`src/rtl/tnoc_pkg.sv`:
```
// Shared NoC configuration type and the default configuration used by the router blocks.
package tnoc_pkg;

    typedef struct packed {
        int virtual_channels;
        int data_width;
    } tnoc_config;

    localparam tnoc_config TNOC_DEFAULT_CONFIG = '{virtual_channels: 2, data_width: 32};

endpackage

```
`src/rtl/tnoc_port_arbiter.sv`:
```
// Output-port arbiter: per-VC round-robin choice among packet heads, grant held
// (wormhole lock) until the granted requester frees its tail flit.
module tnoc_port_arbiter
    import tnoc_pkg::*;
#(
    parameter tnoc_config CONFIG   = TNOC_DEFAULT_CONFIG,
    parameter int         ENTRIES  = 5,
    localparam int        CHANNELS = CONFIG.virtual_channels
)(
    input  logic                         clk,
    input  logic                         rst_n,
    input  logic [ENTRIES*CHANNELS-1:0]  i_request,
    output logic [ENTRIES*CHANNELS-1:0]  o_grant,
    input  logic [ENTRIES*CHANNELS-1:0]  i_free,
    input  logic [ENTRIES*CHANNELS-1:0]  i_start_of_packet,
    input  logic [ENTRIES*CHANNELS-1:0]  i_end_of_packet,
    output logic [CHANNELS-1:0]          o_vc_busy
);

    localparam int PTR_W = (ENTRIES > 1) ? $clog2(ENTRIES) : 1;

    typedef enum logic {
        IDLE = 1'b0,
        BUSY = 1'b1
    } state_e;

    for (genvar v = 0; v < CHANNELS; v++) begin : g_vc
        state_e             r_state;
        state_e             w_state_next;
        logic [ENTRIES-1:0] r_grant;
        logic [ENTRIES-1:0] w_grant_next;
        logic [ENTRIES-1:0] w_cand;
        logic [ENTRIES-1:0] w_tail;
        logic [PTR_W-1:0]   r_ptr;
        logic [PTR_W-1:0]   w_ptr_next;
        logic [PTR_W-1:0]   w_winner;
        logic               w_found;
        logic               w_release;

        for (genvar e = 0; e < ENTRIES; e++) begin : g_ent
            assign w_cand[e] = i_request[e*CHANNELS+v] & i_start_of_packet[e*CHANNELS+v];
            assign w_tail[e] = i_free[e*CHANNELS+v] & i_end_of_packet[e*CHANNELS+v];
            assign o_grant[e*CHANNELS+v] = r_grant[e];
        end

        // Only the holder's tail can unlock the VC; other requesters' free/eop are masked.
        assign w_release = |(r_grant & w_tail);

        // Walk offsets from the highest down so the candidate nearest the pointer wins.
        always_comb begin
            logic [PTR_W:0] w_sum;
            w_found  = 1'b0;
            w_winner = '0;
            w_sum    = '0;
            for (int k = ENTRIES - 1; k >= 0; k--) begin
                w_sum = {1'b0, r_ptr} + (PTR_W+1)'(k);
                if (w_sum >= (PTR_W+1)'(ENTRIES)) begin
                    w_sum = w_sum - (PTR_W+1)'(ENTRIES);
                end
                if (w_cand[w_sum[PTR_W-1:0]]) begin
                    w_found  = 1'b1;
                    w_winner = w_sum[PTR_W-1:0];
                end
            end
        end

        always_ff @(posedge clk or negedge rst_n) begin
            if (!rst_n) begin
                r_state <= IDLE;
                r_grant <= '0;
                r_ptr   <= '0;
            end else begin
                r_state <= w_state_next;
                r_grant <= w_grant_next;
                r_ptr   <= w_ptr_next;
            end
        end

        always_comb begin
            w_state_next = r_state;
            case (r_state)
                IDLE:    if (w_found)   w_state_next = BUSY;
                BUSY:    if (w_release) w_state_next = IDLE;
                default: w_state_next = IDLE;
            endcase
        end

        always_comb begin
            w_grant_next = r_grant;
            w_ptr_next   = r_ptr;
            case (r_state)
                IDLE: begin
                    w_grant_next = '0;
                    if (w_found) begin
                        w_grant_next[w_winner] = 1'b1;
                        w_ptr_next = (w_winner == PTR_W'(ENTRIES - 1)) ? '0 : w_winner + 1'b1;
                    end
                end
                BUSY: begin
                    if (w_release) w_grant_next = '0;
                end
                default: w_grant_next = '0;
            endcase
        end

        assign o_vc_busy[v] = (r_state == BUSY);
    end

endmodule
```
`config.mk`:
```
export PLATFORM = asap7
export DESIGN_NAME = tnoc_port_arbiter
export DESIGN_NICKNAME = d
export VERILOG_FILES = /design/src/rtl/tnoc_pkg.sv /design/src/rtl/tnoc_port_arbiter.sv
export SDC_FILE = /design/constraint.sdc
export NUM_CORES = 1
export LEC_CHECK = 0
export ABC_CLOCK_PERIOD_IN_PS = 600
export BUFFER_PORTS_ARGS = -buffer_cell BUFx2_ASAP7_75t_R
export CAP_MARGIN = 20
export CORE_UTILIZATION = 55
export CORNER = WC
export CTS_CLUSTER_DIAMETER = 8
export DETAILED_ROUTE_END_ITERATION = 8
export GPL_ROUTABILITY_DRIVEN = 0
export GPL_TIMING_DRIVEN = 0
export PLACE_DENSITY_LB_ADDON = 0.15
export SETUP_SLACK_MARGIN = 10.0
export SYNTH_ARGS = -nofsm -noshare
export SYNTH_HDL_FRONTEND = slang
export SYNTH_SLANG_ARGS = --single-unit
```
`constraint.sdc`:
```
# times in ps, capacitances in fF
create_clock -name clk -period 600 [get_ports clk]
set_input_delay 180 -clock clk [delete_from_list [all_inputs] [get_ports clk]]
set_output_delay 180 -clock clk [all_outputs]
set_load 0.5 [all_outputs]
```
==> Implementation_results.wiki, run 1 <==
{| class="wikitable"
! Metric !! Value
|-
| Area growth syn-to-layout || 18.6%
|-
| Worst supply voltage drop on vdd || 0.00223 V
|-
| Layout cell share with drive strength beyond 1 || 42.1%
|-
| Part of the Yosys area used for sequential elements || 18.9%
|-
| Hold Path Class || register to register
|-
| Pin count of the biggest net entering global routing || 19
|-
| Core footprint || 63.0 µm²
|-
| Synth Instances || 299
|-
| Smallest hold slack || 82.3 ps
|-
| Depth of the worst hold-timing path || 1
|-
| Top post-synthesis cells by count || 35 x AO21x1_ASAP7_75t_R, 30 x NAND2x1_ASAP7_75t_R, 22 x AND2x2_ASAP7_75t_R, 20 x INVx1_ASAP7_75t_R, 18 x DFFASRHQNx1_ASAP7_75t_R
|-
| Post-route DRC || 0
|-
| Post-layout minimum cycle time || 585 ps
|-
| Number of max-capacitance violations reported || 0
|-
| Global route total overflow || 0
|-
| Area of the mapped netlist || 36.0 µm²
|-
| Area fraction of the dominant cell type after synthesis || 18.9%
|-
| Fillcell total || 372
|-
| CTS Hold Bufs || 0
|-
| Max H-tree Level || 1
|-
| Run status || complete, no violations
|-
| Slew Limit Fails || 0
|-
| Hold Fails Final Rpt || 0
|-
| Horizontal die dimension || 10.1 µm
|-
| Total Wirelength || 774 µm
|-
| Most frequent CP cell || BUFx6f_ASAP7_75t_R
|-
| TritonCTS Buffers || 3
|-
| Endpoint, Worst Hold || g_vc[0].r_grant[4]
|-
| Cells resized by post-CTS repair || 0
|-
| Clock slew at reported path FFs || 46 ps
|-
| Unrepaired setup endpoints after global routing || false
|-
| Top-count cell post-synth || AO21x1_ASAP7_75t_R
|-
| Setup repair bufs after CTS || 0
|-
| Total number of vias || 3,182
|-
| Clock skew after layout || 5.48 ps
|-
| Post-route insts no fill || 431
|-
| Mean instance size in the synthesized netlist || 0.121 µm²
|-
| Number of synthesized register bits || 18
|-
| Pin slew with the least headroom to its limit || 120 ps
|-
| Setup_tns || 0 ps
|-
| Final antenna-violating net count || 0
|-
| Highest-delay cell along the critical path || DFFASRHQNx1_ASAP7_75t_R
|-
| Data required time at the worst endpoint || 640 ps
|-
| Max_slew headroom || 62.4%
|-
| Dpl cells || 427
|-
| Static leakage || 0.449 µW
|-
| Worst Setup End Kind || register
|-
| Slack of the critical path || 15.0 ps
|-
| Top-Level Pins || 54
|-
| FF-to-FF path depth || 10
|-
| Total clock sinks || 18
|-
| Pwr Total || 413 µW
|-
| Reg-to-reg endpoint || g_vc[0].r_grant[0]
|-
| Setup slack, reg-to-reg || 15 ps
|-
| Critical Path, Cell by Cell || BUFx6f, BUFx6f, OR3x1, AOI211x1, AO221x2, AND2x4, OA31x2, OA21x2, AO32x1, BUFx3
|-
| Number of inserted diodes || 0
|-
| Overall global routing resource usage || 9.12%
|-
| Total number of placement rows || 29
|-
| Detailed Place HPWL || 637 µm
|-
| Power density over the cells || 9660 nW/µm²
|-
| Final net count || 416
|-
| Clock buffer depth || 2
|-
| Synth unique cells || 46
|-
| Proportion of register bits with asynchronous set or reset after synthesis || 100%
|-
| Dominant cell type by area after synthesis || DFFASRHQNx1_ASAP7_75t_R
|-
| Source-to-sink clock delay at the later pin of the worst-skew pair || 67 ps
|-
| Mean number of vias per cell || 7.38
|-
| Final setup violating endpoints || 0
|-
| Nature of the critical path startpoint || register
|-
| Violation count after the first detailed-route iteration || 75
|-
| I/O Buffers || 53
|-
| Starting Density || 57.2%
|-
| Hold path startpoint || g_vc[0].r_grant[4]
|-
| Wire length of the first global-routing pass || 1240 µm
|-
| Maximum single-stage delay on the critical path || 105 ps
|-
| Worst setup timing slack at the placement stage || -40.4 ps
|-
| Number of search-and-repair iterations in the first detailed-routing pass || 4
|-
| Final worst-path cycle share || 97.5%
|-
| Kind of critical path || register to register
|-
| Die H || 10.1 µm
|-
| Critical R2R Launch || g_vc[0].r_ptr[0]
|-
| Worst endpoint data arrival time || 625 ps
|-
| Full die area || 102 µm²
|-
| Per-cell routed wire length || 1.80 µm
|-
| Top achievable clock speed || 1710 MHz
|-
| Via count of the first global-routing pass || 2,744
|-
| Yosys warnings || 1
|-
| Clk Tree Root Cell || BUFx2_ASAP7_75t_R
|-
| Largest cells by area after synthesis || DFFASRHQNx1_ASAP7_75t_R 19%, AO21x1_ASAP7_75t_R 8.5%, NAND2x1_ASAP7_75t_R 7.3%
|-
| Primary FF master, synth || DFFASRHQNx1_ASAP7_75t_R
|-
| Crit-path max FO || 10
|-
| CTS tree || built
|}
==> flip-flops by register name (all words and copies together) (netlist names) <==
name          cells
g_vc.r_ptr        6
g_vc.r_state      2
g_vc.r_grant     10
==> report_power, final <==
part | leakage [µW] | internal (µW) | switching (µW)
clock | 0.00613 | 8.39 | 8.20
combinational | 0.404 | 173 | 175
sequential | 0.0391 | 41.7 | 6.37
total | 0.449 | 223 | 189
==> cell families after synthesis <==
| family | Yosys count | synth area share [%] |
|---|---|---|
| compound gates | 109 | 38.0 |
| buf+inv | 47 | 10.0 |
| other cells | 1 | 0.121 |
| flops | 18 | 18.9 |
| xor+xnor | 4 | 1.82 |
| simple gates | 118 | 30.3 |
| fa+ha+maj | 2 | 0.728 |
==> final cells by class <==
class                   count  area (µm²)  area share [%]
plain buffers              22        2.42            5.66
clock buffers               4       0.394           0.921
inverters                  25        1.20            2.80
multi-input cells         233        25.6            59.8
flip-flops and latches     18        6.82            16.0
well taps                  58        1.69            3.96
tie cells                  18       0.787            1.84
repair buffers             53        3.86            9.04
==> cell usage in the layout, fill, tap and decap left out, drive strengths merged, types with 3 or more instances in the layout <==
cell / synthesis / layout
OA21: 10 / 10
AO22: 5 / 5
OAI21: 3 / 3
AO21: 36 / 36
XNOR2: 3 / 3
AND4: 7 / 7
AO211: 5 / 5
TIEHI: 1 / 18
INV: 25 / 25
AND2: 24 / 24
AO33: 4 / 4
AOI221: 6 / 6
NOR2: 11 / 11
OR2: 10 / 10
NAND2: 30 / 30
BUF: 22 / 79
OR3: 15 / 15
AO221: 11 / 11
AND3: 13 / 13
AOI21: 6 / 6
DFFASRHQN: 18 / 18
OR4: 3 / 3
AO32: 10 / 10
OA211: 6 / 6
==> through the flow <==
| step | area [µm²] | util [%] |
|---|---|---|
| floorplan | 36.8 | - |
| global placement | 42.3 | 67.2 |
| detailed placement | 42.3 | 67.2 |
| CTS | 42.7 | 67.8 |
| global route | 42.7 | 67.8 |
| finish | 42.7 | 67.8 |
==> metal layers <==
layer / wire length, µm / track usage, %
M7: 0 / 0
M6: 0 / 0
M5: 13 / 2.07
M4: 100 / 2.60
M3: 361 / 17.7
M2: 297 / 22.0
==> worst max path at each step <==
stage	start	end	slack (ps)	cells after the start
6_report	g_vc[0].r_ptr[0]	g_vc[0].r_grant[0]	15	10
5_1_grt	g_vc[0].r_ptr[0]	g_vc[0].r_grant[0]	11	10
4_1_cts	g_vc[0].r_ptr[0]	g_vc[0].r_grant[0]	20	10
3_5_place_dp	i_request[4]	g_vc[0].r_grant[0]	-40	10
3_3_place_gp	i_request[4]	g_vc[0].r_grant[0]	-37	10
2_1_floorplan	i_request[4]	g_vc[0].r_grant[0]	27	9
==> critical path, delay by kind of cell (launching register included) <==
kind,cells,cell delay [ps]
AO/OA/AOI/OAI,5,261
AND/OR/NAND/NOR,2,86
buffers and inverters,3,102
flip-flops,1,105
Note: power is estimated with default switching activity, not from simulation.
==> run 2, diff against run 1 <==
Settings changed: CAP_MARGIN 20 to 25, CORE_ASPECT_RATIO from default to 1.25.
==> Implementation_results.wiki, run 2 (synthesized netlist as in run 1, its figures left out) <==
{| class="wikitable"
! Metric !! Value
|-
| Nature of the critical path startpoint || input pin
|-
| Final net count || 416
|-
| Setup repair bufs after CTS || 0
|-
| Worst Setup End Kind || register
|-
| Full die area || 102 µm²
|-
| Data required time at the worst endpoint || 637 ps
|-
| Clock slew at reported path FFs || 44 ps
|-
| Smallest hold slack || 82.1 ps
|-
| Mean number of vias per cell || 7.03
|-
| Core footprint || 64.0 µm²
|-
| Crit-path max FO || 5
|-
| FF-to-FF path depth || 10
|-
| Net switching power figure || 188 µW
|-
| CTS Hold Bufs || 0
|-
| Per-cell routed wire length || 1.70 µm
|-
| Total Wirelength || 745 µm
|-
| Horizontal die dimension || 9.24 µm
|-
| Slew Limit Fails || 0
|-
| Worst supply voltage drop on vdd || 0.00194 V
|-
| Internal power consumption || 219 µW
|-
| Die H || 11.1 µm
|-
| Slack of the critical path || 28.1 ps
|-
| Via count of the first global-routing pass || 2,889
|-
| Flip-flop count of the largest register, all copies and words added || 10
|-
| Most common cell after layout, fill and taps aside || BUFx2_ASAP7_75t_R
|-
| Dpl cells || 435
|-
| Hold Fails Final Rpt || 0
|-
| Share of total power in combinational logic || 85.3%
|-
| CTS tree || built
|-
| Hold Path Class || register to register
|-
| Clk Tree Root Cell || BUFx2_ASAP7_75t_R
|-
| Depth of the worst hold-timing path || 1
|-
| Final setup violating endpoints || 0
|-
| Max H-tree Level || 1
|-
| Post-route insts no fill || 438
|-
| Total number of placement rows || 33
|-
| Pin slew with the least headroom to its limit || 116 ps
|-
| Area growth syn-to-layout || 18.7%
|-
| Biggest registers after layout || g_vc.r_grant (10), g_vc.r_ptr (6), g_vc.r_state (2)
|-
| Register name with the most flops || g_vc.r_grant
|-
| Total clock sinks || 18
|-
| I/O Buffers || 53
|-
| Wire length of the first global-routing pass || 1240 µm
|-
| Setup slack, reg-to-reg || 29 ps
|-
| Max_slew headroom || 63.6%
|-
| Number of inserted diodes || 0
|-
| Kind of critical path || input pin to register
|-
| Unrepaired setup endpoints after global routing || false
|-
| Layout cell share with drive strength beyond 1 || 41.9%
|-
| Cell area after placement || 42.6 µm²
|-
| Worst endpoint data arrival time || 609 ps
|-
| Run status || complete, no violations
|-
| Source-to-sink clock delay at the later pin of the worst-skew pair || 65 ps
|-
| Post-layout util || 66.9%
|-
| Cells resized by post-CTS repair || 0
|-
| Final worst-path cycle share || 95.3%
|-
| Critical R2R Launch || g_vc[0].r_ptr[0]
|-
| Total number of vias || 3,081
|-
| Post-layout minimum cycle time || 572 ps
|-
| Number of search-and-repair iterations in the first detailed-routing pass || 4
|-
| Commonest cells after routing, fill and taps aside || 62 x BUFx2_ASAP7_75t_R, 35 x AO21x1_ASAP7_75t_R, 30 x NAND2x1_ASAP7_75t_R
|-
| Endpoint, Worst Hold || g_vc[0].r_grant[4]
|-
| TritonCTS Buffers || 3
|-
| Clock skew after layout || 0.622 ps
|-
| Top-Level Pins || 54
|-
| Clock buffer depth || 2
|-
| Seq pwr share || 11.8%
|-
| Global route total overflow || 0
|-
| Detailed Place HPWL || 627 µm
|-
| Post-layout instance area || 42.8 µm²
|-
| Top achievable clock speed || 1750 MHz
|-
| Reg-to-reg endpoint || g_vc[0].r_grant[0]
|-
| Starting Density || 56.3%
|-
| Overall global routing resource usage || 9.02%
|-
| Static leakage || 0.446 µW
|-
| Pin count of the biggest net entering global routing || 19
|-
| Worst setup timing slack at the placement stage || -42.0 ps
|-
| Hold path startpoint || g_vc[0].r_grant[4]
|-
| Number of max-capacitance violations reported || 0
|-
| Violation count after the first detailed-route iteration || 71
|-
| Power density over the cells || 9510 nW/µm²
|-
| Switching power share of the total || 46.1%
|-
| Post-route DRC || 0
|-
| Final antenna-violating net count || 0
|-
| Clock Power Share || 2.9%
|}
==> run 2: layout make-up <==
class	instances	area [µm²]
multi-input combinational	233	25.6
timing repair buffer	53	3.86
tie	18	0.787
inverter	25	1.20
fill	408	21.2
tap	66	1.92
sequential	18	6.82
buffer	22	2.42
clock buffer	3	0.219
==> run 2: power groups by stage <==
stage	registers (µW)	logic (µW)	clock network, µW
detailed placement	48.6	346	0
global placement	48.6	343	0
finish	48.0	347	11.7
global route	48.6	364	12.7
floorplan	47.7	305	0
CTS	48.0	346	11.8
==> run 2: layer usage <==
layer	vias up	track usage (%)	routed length (µm)
M7	-	0	0
M6	0	0	0
M5	0	2.35	20
M4	23	2.06	65
M3	168	18.9	375
M2	1658	20.3	284
M1	1232	-	-
==> run 2: stage by stage <==
step	total power [µW]	setup TNS (ps)
after detailed placement	395	-150
after global placement	391	-124
after CTS	406	0
final	407	0
after floorplan	352	0
after global routing	426	0
==> run 2: how the worst max path moves through the flow <==
stage / from / slack (ps) / cells after the start / endpoint
2_1_floorplan: i_request[4] / 27 / 9 / g_vc[0].r_grant[0]
3_3_place_gp: i_request[4] / -38 / 10 / g_vc[0].r_grant[0]
3_5_place_dp: i_request[4] / -42 / 10 / g_vc[0].r_grant[0]
4_1_cts: g_vc[1].r_ptr[2] / 28 / 10 / g_vc[1].r_grant[0]
5_1_grt: i_request[4] / 12 / 10 / g_vc[0].r_grant[0]
6_report: i_request[4] / 28 / 10 / g_vc[0].r_grant[0]
==> run 2: worst max-delay path: stages <==
cell and delay, ps:
BUFx2_ASAP7_75t_R 31, NAND2x1_ASAP7_75t_R 35, AO21x1_ASAP7_75t_R 34, AOI211x1_ASAP7_75t_R 51, AO221x2_ASAP7_75t_R 84, AO21x1_ASAP7_75t_R 46
AOI211x1_ASAP7_75t_R 36, OA21x2_ASAP7_75t_R 47, AO32x1_ASAP7_75t_R 37, BUFx3_ASAP7_75t_R 26
==> run 3, diff against run 2 <==
Settings changed: CORE_UTILIZATION 55 to 57.
==> Implementation_results.wiki, run 3 (synthesized netlist as in run 1, its figures left out) <==
{| class="wikitable"
! Metric !! Value
|-
| Post-layout instance area || 42.9 µm²
|-
| CTS Hold Bufs || 0
|-
| Most frequent CP cell || BUFx6f_ASAP7_75t_R
|-
| Clock skew after layout || 5.63 ps
|-
| Violation count after the first detailed-route iteration || 55
|-
| Core footprint || 61.1 µm²
|-
| Total clock sinks || 18
|-
| Setup_tns || 0 ps
|-
| Number of search-and-repair iterations in the first detailed-routing pass || 4
|-
| Hold Fails Final Rpt || 0
|-
| Highest-delay cell along the critical path || DFFASRHQNx1_ASAP7_75t_R
|-
| Final worst-path cycle share || 96.2%
|-
| Critical Path, Cell by Cell || BUFx6f, BUFx6f, OR3x1, AOI211x1, AO221x2, AND2x4, OA31x2, OA21x2, AO32x1, BUFx3
|-
| Setup slack, reg-to-reg || 23 ps
|-
| Global route total overflow || 0
|-
| Cell area after placement || 42.5 µm²
|-
| Flip-flop count of the largest register, all copies and words added || 10
|-
| Detailed Place HPWL || 679 µm
|-
| Final net count || 418
|-
| Number of max-capacitance violations reported || 0
|-
| Source-to-sink clock delay at the later pin of the worst-skew pair || 64 ps
|-
| Max_slew headroom || 61.9%
|-
| Per-cell routed wire length || 1.86 µm
|-
| Data required time at the worst endpoint || 641 ps
|-
| Top achievable clock speed || 1730 MHz
|-
| Layout cell share with drive strength beyond 1 || 42.2%
|-
| Pin slew with the least headroom to its limit || 122 ps
|-
| Most common cell after layout, fill and taps aside || BUFx2_ASAP7_75t_R
|-
| Power density over the cells || 9650 nW/µm²
|-
| Max H-tree Level || 1
|-
| Final antenna-violating net count || 0
|-
| Horizontal die dimension || 9.11 µm
|-
| Cells resized by post-CTS repair || 0
|-
| Post-layout minimum cycle time || 577 ps
|-
| Worst endpoint data arrival time || 618 ps
|-
| Full die area || 99.2 µm²
|-
| Kind of critical path || register to register
|-
| Unrepaired setup endpoints after global routing || false
|-
| Final setup violating endpoints || 0
|-
| Overall global routing resource usage || 10.1%
|-
| Hold Path Class || register to register
|-
| Crit-path max FO || 10
|-
| Smallest hold slack || 83.9 ps
|-
| Commonest cells after routing, fill and taps aside || 64 x BUFx2_ASAP7_75t_R, 35 x AO21x1_ASAP7_75t_R, 30 x NAND2x1_ASAP7_75t_R
|-
| WL M2 || 240 µm
|-
| Die H || 10.9 µm
|-
| Routed length on M3 || 455 µm
|-
| Run status || complete, no violations
|-
| Setup repair bufs after CTS || 0
|-
| Static leakage || 0.448 µW
|-
| Mean number of vias per cell || 7.27
|-
| Total number of vias || 3,184
|-
| Clk Tree Root Cell || BUFx2_ASAP7_75t_R
|-
| Total number of placement rows || 32
|-
| Worst Setup End Kind || register
|-
| Routed length on M4 || 77 µm
|-
| I/O Buffers || 53
|-
| Total Wirelength || 816 µm
|-
| Wire length of the first global-routing pass || 1310 µm
|-
| Via count of the first global-routing pass || 3,093
|-
| Clock slew at reported path FFs || 44 ps
|-
| Nature of the critical path startpoint || register
|-
| Worst supply voltage drop on vdd || 0.00238 V
|-
| Clock buffer depth || 2
|-
| Maximum single-stage delay on the critical path || 105 ps
|-
| Slew Limit Fails || 0
|-
| Number of inserted diodes || 0
|-
| TritonCTS Buffers || 3
|-
| Starting Density || 59.0%
|-
| CTS tree || built
|-
| Pin count of the biggest net entering global routing || 19
|-
| Fillcell total || 371
|-
| Top-Level Pins || 54
|-
| Area growth syn-to-layout || 19.0%
|-
| Biggest registers after layout || g_vc.r_grant (10), g_vc.r_ptr (6), g_vc.r_state (2)
|-
| Register name with the most flops || g_vc.r_grant
|-
| Post-route DRC || 0
|}
==> run 3: worst paths after layout <==
| check | start | end | depth (start not counted) |
|---|---|---|---|
| worst max-delay path | g_vc[0].r_ptr[0] | g_vc[0].r_grant[0] | 10 |
| worst min-delay path | g_vc[0].r_grant[4] | g_vc[0].r_grant[4] | 1 |
| worst max register to register | g_vc[0].r_ptr[0] | g_vc[0].r_grant[0] | 10 |
| worst min register to register | g_vc[0].r_grant[4] | g_vc[0].r_grant[4] | 1 |
| max in group asynchronous | rst_n | g_vc[1].r_grant[0] | 1 |
| min in group asynchronous | rst_n | g_vc[1].r_grant[1] | 1 |
==> run 3: worst max-delay path: cells and delay by family (launching register included) <==
kind | cells | cell delay (ps)
flops | 1 | 105
buf+inv | 3 | 102
simple gates | 2 | 85
compound gates | 5 | 258
==> run 3: cell type report <==
type                       count  area, µm²  share of cell area [%]
sequential                    18       6.82                    15.9
multi-input combinational    233       25.6                    59.6
buffer                        22       2.42                    5.64
inverter                      25       1.20                    2.79
timing repair buffer          55       4.01                    9.35
clock buffer                   3      0.219                   0.510
tap                           64       1.87                    4.35
tie                           18      0.787                    1.84
==> run 3: report_power, final <==
| group | switching (µW) | total [µW] | internal (µW) | leakage (µW) |
|---|---|---|---|---|
| combinational | 179 | 354 | 175 | 0.406 |
| clock | 7.60 | 11.6 | 4.04 | 0.00283 |
| sequential | 6.17 | 47.9 | 41.7 | 0.0391 |
==> run 3: metrics by stage <==
step,power (µW),setup WS [ps],std cells,utilization [%]
floorplan,352,26.7,316,-
global placement,394,-42.2,433,69.6
detailed placement,397,-42.6,433,69.6
CTS,409,24.0,436,69.9
global route,430,12.5,438,70.2
finish,414,22.5,438,70.2
==> run 3: per-layer routing <==
layer	up-vias	GRT usage (%)	share of wire [%]
M3	228	24.1	56
M1	1236	-	-
M2	1674	18.7	29
M5	0	3.34	5.1
M7	-	0	0
M6	0	0	0
M4	46	1.68	9.4
